**src/rtl/accel_entropy_pool.sv**
```systemverilog
// Accelerometer entropy pool: folds x/y LSB noise into a 32-bit
// Galois-mixed pool and hands out random bytes through a small FIFO.
module accel_entropy_pool #(
  parameter int COORD_WIDTH      = 16,
  parameter int SAMPLES_PER_BYTE = 4,
  parameter int REPEAT_LIMIT     = 8,
  parameter int FIFO_DEPTH       = 4
) (
  input  logic                   clk,
  input  logic                   rst_n,
  input  logic                   sample_valid,
  input  logic [COORD_WIDTH-1:0] x,
  input  logic [COORD_WIDTH-1:0] y,
  input  logic                   out_ready,
  output logic                   out_valid,
  output logic [7:0]             out_data,
  output logic                   health_fail,
  output logic                   overrun
);

  localparam int AW = (FIFO_DEPTH > 1) ? $clog2(FIFO_DEPTH) : 1;
  localparam int CW = AW + 1;
  localparam logic [3:0] SPB = 4'(SAMPLES_PER_BYTE);
  localparam logic [7:0] LIM = 8'(REPEAT_LIMIT);
  localparam logic [CW-1:0] DEPTH = CW'(FIFO_DEPTH);
  localparam logic [31:0] TAPS = 32'hA300_0000;

  typedef enum logic [1:0] {
    IDLE = 2'd0,
    MIX  = 2'd1,
    EMIT = 2'd2
  } state_t;

  state_t state;
  state_t state_nxt;

  logic [31:0] pool;
  logic [3:0]  smp_cnt;
  logic [2:0]  mix_cnt;
  logic [7:0]  run_cnt;
  logic [7:0]  prev_raw;

  logic [7:0]    mem [FIFO_DEPTH];
  logic [AW-1:0] wr_ptr;
  logic [AW-1:0] rd_ptr;
  logic [CW-1:0] count;

  logic        capture;
  logic        drop;
  logic        mix_en;
  logic        emit;
  logic        push;
  logic        pop;
  logic        full;
  logic [7:0]  raw;
  logic [31:0] pool_x;
  logic [31:0] pool_cap;
  logic [31:0] pool_mix;
  logic [7:0]  run_nxt;

  // Only x[7:4]/y[7:4] carry usable noise.
  logic unused_bits;
  assign unused_bits = ^{x[COORD_WIDTH-1:8], x[3:0],
                         y[COORD_WIDTH-1:8], y[3:0]};

  assign raw      = {x[7:4], y[7:4]};
  assign pool_x   = pool ^ {24'h0, raw};
  assign pool_cap = (pool_x == 32'h0) ? 32'h1 : pool_x;
  assign pool_mix = {1'b0, pool[31:1]} ^
                    (pool[0] ? TAPS : 32'h0);

  // Run length of identical raw bytes; 0 means nothing seen yet.
  always_comb begin
    run_nxt = 8'd1;
    if (run_cnt != 8'd0 && raw == prev_raw)
      run_nxt = (run_cnt == 8'hFF) ? 8'hFF : run_cnt + 8'd1;
  end

  // FSM state register.
  always_ff @(posedge clk or negedge rst_n) begin
    if (!rst_n) state <= IDLE;
    else        state <= state_nxt;
  end

  // FSM next-state logic.
  always_comb begin
    state_nxt = state;
    unique case (state)
      IDLE: if (sample_valid) state_nxt = MIX;
      MIX:
        if (mix_cnt == 3'd7)
          state_nxt = (smp_cnt == SPB) ? EMIT : IDLE;
      EMIT: state_nxt = IDLE;
      default: state_nxt = IDLE;
    endcase
  end

  // FSM outputs.
  always_comb begin
    capture = 1'b0;
    drop    = 1'b0;
    mix_en  = 1'b0;
    emit    = 1'b0;
    unique case (state)
      IDLE: capture = sample_valid;
      MIX: begin
        mix_en = 1'b1;
        drop   = sample_valid;
      end
      EMIT: begin
        emit = 1'b1;
        drop = sample_valid;
      end
      default: ;
    endcase
  end

  // Pool mixing and sample/mix counters.
  always_ff @(posedge clk or negedge rst_n) begin
    if (!rst_n) begin
      pool    <= 32'h1;
      smp_cnt <= 4'd0;
      mix_cnt <= 3'd0;
    end else if (capture) begin
      pool    <= pool_cap;
      smp_cnt <= smp_cnt + 4'd1;
      mix_cnt <= 3'd0;
    end else if (mix_en) begin
      pool    <= pool_mix;
      mix_cnt <= mix_cnt + 3'd1;
    end else if (emit) begin
      smp_cnt <= 4'd0;
    end
  end

  // Repetition health test and sticky flags.
  always_ff @(posedge clk or negedge rst_n) begin
    if (!rst_n) begin
      run_cnt     <= 8'd0;
      prev_raw    <= 8'd0;
      health_fail <= 1'b0;
      overrun     <= 1'b0;
    end else begin
      if (capture) begin
        run_cnt  <= run_nxt;
        prev_raw <= raw;
        if (run_nxt >= LIM) health_fail <= 1'b1;
      end
      if (drop) overrun <= 1'b1;
    end
  end

  assign full      = (count == DEPTH);
  assign push      = emit && !full && !health_fail;
  assign out_valid = (count != '0) && !health_fail;
  assign pop       = out_valid && out_ready;
  assign out_data  = out_valid ? mem[rd_ptr] : 8'h00;

  // FIFO pointers/occupancy; a tripped health test keeps it flushed.
  always_ff @(posedge clk or negedge rst_n) begin
    if (!rst_n) begin
      wr_ptr <= '0;
      rd_ptr <= '0;
      count  <= '0;
    end else if (health_fail) begin
      wr_ptr <= '0;
      rd_ptr <= '0;
      count  <= '0;
    end else begin
      if (push) wr_ptr <= wr_ptr + 1'b1;
      if (pop)  rd_ptr <= rd_ptr + 1'b1;
      if (push && !pop)      count <= count + 1'b1;
      else if (!push && pop) count <= count - 1'b1;
    end
  end

  // FIFO storage.
  always_ff @(posedge clk or negedge rst_n) begin
    if (!rst_n) begin
      for (int i = 0; i < FIFO_DEPTH; i++) mem[i] <= 8'h00;
    end else if (push) begin
      mem[wr_ptr] <= pool[7:0];
    end
  end

endmodule

```
**config.mk**
```make
export PLATFORM = ihp-sg13g2
export DESIGN_NAME = accel_entropy_pool
export DESIGN_NICKNAME = d
export VERILOG_FILES = /design/src/rtl/accel_entropy_pool.sv
export SDC_FILE = /design/constraint.sdc
export NUM_CORES = 1
export LEC_CHECK = 0
export ABC_AREA = 0
export BUFFER_PORTS_ARGS = -buffer_cell sg13g2_buf_2
export CORE_UTILIZATION = 63
export CTS_CLUSTER_SIZE = 8
export DETAILED_ROUTE_END_ITERATION = 12
export GPL_ROUTABILITY_DRIVEN = 0
export PLACE_DENSITY = 0.87
export SLEW_MARGIN = 15
export SYNTH_ARGS = -nofsm -noshare
export SYNTH_HDL_FRONTEND = slang
export SYNTH_SLANG_ARGS = --single-unit
export TNS_END_PERCENT = 30
```
**constraint.sdc**
```tcl
create_clock -name clk -period 2.4 [get_ports clk]
set_input_delay 0.12 -clock clk [delete_from_list [all_inputs] [get_ports clk]]
set_output_delay 0.12 -clock clk [all_outputs]
set_load 0.01 [all_outputs]
```
==> results by group, run 1 <==
Routing
  • WL final: ~13000 µm
  • Drt pass-1 iters: 4
  • DRC Markers: 0
  • Vias per cell: between 6 and 7
  • Routed len/inst: roughly 28 µm
  • Iter 0 DRT Violations: approximately 280
  • Final ANT Viol Nets: 0
  • Routed vias: 3281

Global routing
  • Largest net degree at the start of global routing: 17
  • Initial antenna violation count: 0
  • Total GRT Usage: under 10%
  • Global-route wire length before repair: ~22000 µm
  • GRT overflow: 0
  • Vias in the first global route: ~3400

Synth
  • Seq/Total Area, Yosys: 54.28%
  • Avg Inst Size Synth: around 21 µm²
  • Most used DFF post-synth: dfrbpq_1
  • Synth Net Count: around 460
  • Synthesized instance count: 425
  • Cell area after synthesis: 8845 µm²
  • Synth unique cells: 37
  • Area leader, netlist: dfrbpq_1
  • Synthesis-stage register bit count: between 90 and 100
  • Synth top area cells: dfrbpq_1, mux2_1, mux4_1
  • Synth top area share: between 50% and 60%
  • Synth warn: 1

Critical path
  • Crit path capture type: flip-flop
  • Slowest stage cell, crit path: nor4_2
  • Crit path kind: reg -> reg
  • Cell Chain, Critical Path: nand2b_2 -> a21o_1 -> buf_1 -> nor4_2 -> mux2_1
  • Startpoint class of the critical path: flip-flop
  • R2R depth: 5
  • CP Max Fanout: 8
  • Critical path arrival: approximately 1900 ps
  • Slowest stage delay, CP: slightly below 500 ps
  • Critical Path RT: roughly 2600 ps

Power and ir drop
  • Switching Share: approximately 22%
  • Power density over the cells: approximately 500 nW/µm²
  • Sequential fraction of design power: a little under two thirds
  • Clock power share: between 10% and 20%
  • Int Pwr: 3.739 mW
  • P_leak: approximately 310 nW
  • Worst IR drop on VDD: 0.008137 V
  • Logic pwr share: roughly 17%
  • Sw power: 1.065 mW

Floorplanning
  • Cell Rows: 30
  • Core ar.: around 13000 µm²
  • Die area: about 24000 µm²
  • Die Width: around 150 µm
  • Initial Util: between 60% and 70%
  • Tapcell Cnt: 0
  • IO Pins: 47
  • Die Y: ~150 µm

Hold path
  • Hold/Removal Path Class: in -> reg
  • Hold Path Cell Cnt: 2

Cells and area
  • Area growth syn-to-layout: 6.482%
  • Fin util: between 70% and 80%
  • FILL cells: between 500 and 600
  • Final nets: 500
  • Post-route cell area: roughly 9400 µm²
  • N_diodes: 0
  • Final std cells w/o fill: roughly 480
  • Share of layout cells above drive strength 1: a little under an eighth

Clock tree
  • Post_cts resized: 0
  • Reg clk slew, reported paths: about 40 ps
  • Clk buf depth: 2
  • Clock Latency Late Sink: about 340 ps
  • Post-CTS Setup Inserts: 0
  • CTS root buffer: buf_4
  • Num CTS Buffers: 17
  • CTS tree: built
  • Clk sinks: just under 100
  • H-tree depth: 4
  • Post-CTS Hold Buffers: 1

Outcome
  • Outcome: finished, violations left
  • Failing checks: fanout limit

Timing
  • Final Worst Setup Slack: a little under 800 ps
  • Final Cycle Share: 67.63%
  • Setup TNS Final: 0 ps
  • Worst-Margin Slew: 602.7 ps
  • Final Skew: 5.204 ps
  • Final number of setup-violating endpoints: 0
  • Slew margin rel.: between 70 and 80%
  • Max-fanout violation count: 1
  • RSZ-0062 raised after global routing: false
  • Min cycle time layout: between 1500 and 2000 ps
  • Final-report hold violation count: 0
  • Slew Limit Fails: 0
  • Fmax: 616.1 MHz

Placement
  • Placed inst area: around 9000 µm²
  • Pre-CTS WS: ~790 ps
  • Dpl cells: 441
  • # port buffers: 22
  • Hpwl dp: approximately 9900 µm

Flow run
  • Max Cap Viol: 0
[kinds of logic after synthesis]
kind of cell              count (synthesis)  synth area share [%]
muxes                                    70                 16.18
AOI/OAI and AO/OA                        65                 7.424
buffers and inverters                    51                 5.292
and+or+nand+nor                         124                 14.03
DFF                                      98                 54.28
xor gates and xnor gates                 17                 2.790
[synthesized netlist by cell type, types with 2 or more instances]
library cell / number
nor2_1: 9
buf_8: 5
nor4_2: 7
nand2b_1: 15
a21o_1: 11
nand3b_1: 3
a22oi_1: 3
nor3_1: 6
a221oi_1: 4
o21ai_1: 33
xor2_1: 15
nand3_1: 15
nand2_1: 25
inv_1: 11
buf_2: 12
buf_4: 2
buf_1: 20
and2_1: 10
and4_1: 2
mux2_1: 61
a21oi_1: 14
nor2b_1: 3
dfrbpq_1: 98
xnor2_1: 2
nand4_1: 8
nor4_1: 13
mux4_1: 8
[power by group through the flow]
stage                     sequential (mW)  combinational (mW)  clock (mW)
after floorplan                      2.93               0.745           0
after global placement               3.06               0.747           0
after detailed placement             3.09               0.785           0
after CTS                            3.07               0.795       0.946
after global routing                 3.12               0.891        1.01
final                                3.07               0.798       0.935
[cell type report]
cell class | instances | area (µm²) | area share (%)
Timing Repair Buffer | 59 | 506.2 | 5.375
Clock buffer | 17 | 391.9 | 4.161
Clock inverter | 14 | 76.20 | 0.8091
Sequential cell | 98 | 4801 | 50.97
Multi-Input combinational cell | 276 | 3576 | 37.97
Inverter | 12 | 67.13 | 0.7128
[stage by stage]
| stage | total power [mW] | hold WS [ps] |
|---|---|---|
| 2_1_floorplan | 3.672 | 217.0 |
| 3_3_place_gp | 3.807 | 281.8 |
| 3_5_place_dp | 3.879 | 294.2 |
| 4_1_cts | 4.814 | 7.614 |
| 5_1_grt | 5.018 | 4.263 |
| 6_report | 4.805 | 14.96 |
[critical path, delay by kind of cell (launching register included)]
family,cells,cell delay (ps)
multiplexers,1,280
flip-flops,1,220
AO/OA/AOI/OAI,1,200
AND/OR/NAND/NOR,2,670
buffers and inverters,1,150
[final timing paths]
path	startpoint	end	slack, ps
setup / recovery	state[0]$_DFFE_PN0P_	mem[9]$_DFFE_PN0P_	780
hold / removal	y[7]	prev_raw[3]$_DFFE_PN0P_	10
setup reg to reg	state[0]$_DFFE_PN0P_	mem[9]$_DFFE_PN0P_	780
hold reg to reg	overrun$_DFFE_PN0P_	overrun$_DFFE_PN0P_	300
max in group asynchronous	rst_n	mem[15]$_DFFE_PN0P_	1670
min in group asynchronous	rst_n	prev_raw[0]$_DFFE_PN0P_	20
[flip-flops by register name, indices dropped and copies added, names as in the netlist]
signal       flops
mem             32
state            2
prev_raw         8
wr_ptr           2
count            3
pool            32
smp_cnt          4
rd_ptr           2
run_cnt          8
mix_cnt          3
health_fail      1
overrun          1
[layout by cell type, fill, tap and decap left out, drive strengths merged, types with 11 or more instances in the layout]
cell type,count
mux2,62
nand2b,16
nand2,26
a21o,11
buf,72
o21ai,33
a21oi,14
dfrbpq,98
inv,26
nor4,20
xor2,15
nand3,15
[routing by layer]
metal	up-vias	global-route usage [%]	wire length [µm]
Metal1	1686	-	-
Metal2	1495	22.80	7400
Metal3	100	11.42	5530
Metal4	0	0.07743	496
Metal5	-	0	0
No activity file was read; power rests on OpenSTA's default activity.
==> inputs of run 2 (changes only) <==
ABC_AREA = 1   (was 0)
CORE_UTILIZATION = 53   (was 63)
PLACE_DENSITY = 0.78   (was 0.87)
clock period = 1.4 ns   (was 2.4 ns; I/O delays follow)
==> results by group, run 2 <==
Outcome
  • Outcome: finished, violations left
  • Failing checks: fanout limit

Clock tree
  • H-tree depth: 4
  • Clk sinks: between 90 and 100
  • Clock Latency Late Sink: 330 ps
  • Reg clk slew, reported paths: 40 ps
  • CTS root buffer: buf_4
  • Num CTS Buffers: 17
  • Clk buf depth: 2
  • CTS tree: built

Flow run
  • Max Cap Viol: 0

Synth
  • Synth warn: 1
  • Avg Inst Size Synth: between 15 and 20 µm²
  • Seq/Total Area, Yosys: between 50 and 60%
  • Synth top area share: a little over half
  • Most used DFF post-synth: dfrbpq_1
  • Synth top area cells: dfrbpq_1, nand2_1, o21ai_1
  • Synth Net Count: ~600
  • Commonest cells in the synthesized netlist: nand2_1, dfrbpq_1, o21ai_1
  • Synthesized instance count: ~560
  • Most common cell in the netlist: nand2_1
  • Synth unique cells: 28
  • Cell area after synthesis: a little under 9000 µm²
  • Area leader, netlist: dfrbpq_1
  • Synthesis-stage register bit count: 98

Critical path
  • Slowest stage cell, crit path: dfrbpq_1
  • Slowest stage delay, CP: roughly 200 ps
  • Cell Chain, Critical Path: inv_1 -> buf_1 -> a21oi_1 -> o21ai_1 -> a21oi_1 -> buf_2
  • Buf+Inv Stages, Crit Path: 3
  • Crit path kind: reg -> out
  • Family with the most delay on the worst path: buffers and inverters
  • Critical path arrival: 1220 ps
  • Cell mode on critical path: a21oi_1
  • Startpoint class of the critical path: flip-flop
  • Critical Path RT: 1330 ps
  • Crit path capture type: output port
  • CP Max Fanout: 8

Cells and area
  • Share of layout cells above drive strength 1: around a tenth
  • Area of the multi-input gates: 3475 µm²
  • Sequential Area: around 4800 µm²
  • Commonest non-fill, non-tap cell in the layout: nand2_1
  • Final nets: a little under 700
  • Most frequent cells in the layout: nand2_1, dfrbpq_1, o21ai_1
  • N_diodes: 0
  • Post-route cell area: between 9000 and 10000 µm²
  • Top Registers: mem (32), pool (32)
  • Area growth syn-to-layout: 11.40%
  • FILL cells: around 850

Routing
  • Vias per cell: 5.909
  • Routed len/inst: 21.35 µm
  • Final ANT Viol Nets: 0
  • DRC Markers: 0
  • WL final: 14030 µm
  • Iter 0 DRT Violations: approximately 180
  • Drt pass-1 iters: 5
  • Routed vias: 3882

Timing
  • Max-fanout violation count: 1
  • Final Worst Setup Slack: around 110 ps
  • RSZ-0062 raised after global routing: false
  • Setup TNS Final: 0 ps
  • Worst-Margin Slew: just under 300 ps
  • Fmax: about 780 MHz
  • Final Skew: roughly 2.5 ps
  • Final Cycle Share: between 90% and 100%
  • Final-report hold violation count: 0
  • Min cycle time layout: between 1000 and 1500 ps
  • Slew Limit Fails: 0
  • Worst hold margin: around 290 ps
  • Final number of setup-violating endpoints: 0
  • Slew margin rel.: between 80% and 90%

Power and ir drop
  • P_leak: 438.3 nW
  • Logic pwr share: between 10% and 20%
  • Switching Share: a little under a quarter
  • Clock power share: roughly 20%
  • Power density over the cells: roughly 820 nW/µm²
  • Sw power: 1.838 mW
  • Int Pwr: around 6.2 mW
  • Worst IR drop on VDD: 0.008322 V
  • Sequential fraction of design power: 62.2%

Placement
  • # port buffers: 22
  • Pre-CTS WS: between 100 and 150 ps
  • Placed inst area: ~9000 µm²
  • Hpwl dp: around 11000 µm

Floorplanning
  • Core ar.: between 15000 and 20000 µm²
  • Die area: 26930 µm²
  • Die Y: between 150 and 200 µm
  • IO Pins: 47
  • Cell Rows: 33
  • Initial Util: a little under three fifths
  • Die Width: ~160 µm
  • Tapcell Cnt: 0

Global routing
  • Total GRT Usage: 7.428%
  • GRT overflow: 0
  • Vias in the first global route: ~4000
  • Initial antenna violation count: 0
  • Largest net degree at the start of global routing: 17
  • Global-route wire length before repair: about 24000 µm

Hold path
  • Hold/Removal Path Class: reg -> reg
## run 2: through the flow
| step | instances | power, mW | util (%) |
|---|---|---|---|
| finish | 657 | 8.030 | 61.33 |
| global route | 657 | 8.429 | 61.33 |
| CTS | 655 | 8.066 | 61.18 |
| detailed placement | 613 | 6.466 | 57.15 |
| global placement | 611 | 6.377 | 57.06 |
| floorplan | 558 | 6.047 | - |
## run 2: area by class of cell
cell class,count,share of cell area (%)
Inverter,51,2.913
Multi-Input combinational cell,386,35.31
Timing Repair Buffer,91,8.241
Clock inverter,14,0.7743
Clock buffer,17,3.982
Sequential cell,98,48.78
## run 2: cell families after synthesis
kind of cell / Yosys count / share of synthesized area, %
xor gates and xnor gates: 21 / 3.451
AOI/OAI and AO/OA: 99 / 10.41
muxes: 8 / 1.643
DFF: 98 / 54.35
and+or+nand+nor: 258 / 23.74
buffers and inverters: 74 / 6.408
## run 2: path summary, 6_finish.rpt
| path | startpoint | endpoint | slack [ps] | depth (start not counted) |
|---|---|---|---|---|
| worst max-delay path | rd_ptr[1]$_DFFE_PN0P_ | out_data[7] | 110 | 6 |
| worst min-delay path | mem[17]$_DFFE_PN0P_ | mem[17]$_DFFE_PN0P_ | 290 | 2 |
| worst max register to register | state[1]$_DFFE_PN0P_ | mem[7]$_DFFE_PN0P_ | 150 | 7 |
| worst min register to register | mem[17]$_DFFE_PN0P_ | mem[17]$_DFFE_PN0P_ | 290 | 2 |
| max in group asynchronous | rst_n | pool[9]$_DFFE_PN0P_ | 530 | 4 |
| min in group asynchronous | rst_n | run_cnt[4]$_DFFE_PN0P_ | 330 | 2 |
## run 2: power groups by stage
stage	registers, mW	logic (mW)	clock network [mW]
6_report	4.99	1.45	1.59
5_1_grt	5.06	1.65	1.72
4_1_cts	5.00	1.46	1.61
3_5_place_dp	5.04	1.43	0
3_3_place_gp	5.00	1.37	0
2_1_floorplan	4.95	1.10	0
## run 2: layer usage
layer | wire length (µm) | part of all wire [%] | track usage, % | vias to the layer above
Metal1 | - | - | - | 2087
Metal2 | 7872 | 56 | 19.00 | 1735
Metal3 | 5935 | 42 | 11.51 | 60
Metal4 | 221 | 1.6 | 0 | 0
Metal5 | 0 | 0 | 0 | -
## run 2: repair_timing
action | CTS | global route
setup buffers | 0 | 2
endpoints found under the setup margin | 0 | 11
endpoints found under the hold margin | 11 | 0
gates resized for setup | 0 | 2
hold buffers | 11 | 0
## run 2: worst register-to-register path: stages, from the launching register on
cell and delay, ps:
dfrbpq_1 190, nor2b_2 170, nand2_2 120, nor2_2 120
nand3_1 100, buf_2 140, buf_1 160, o21ai_1 120
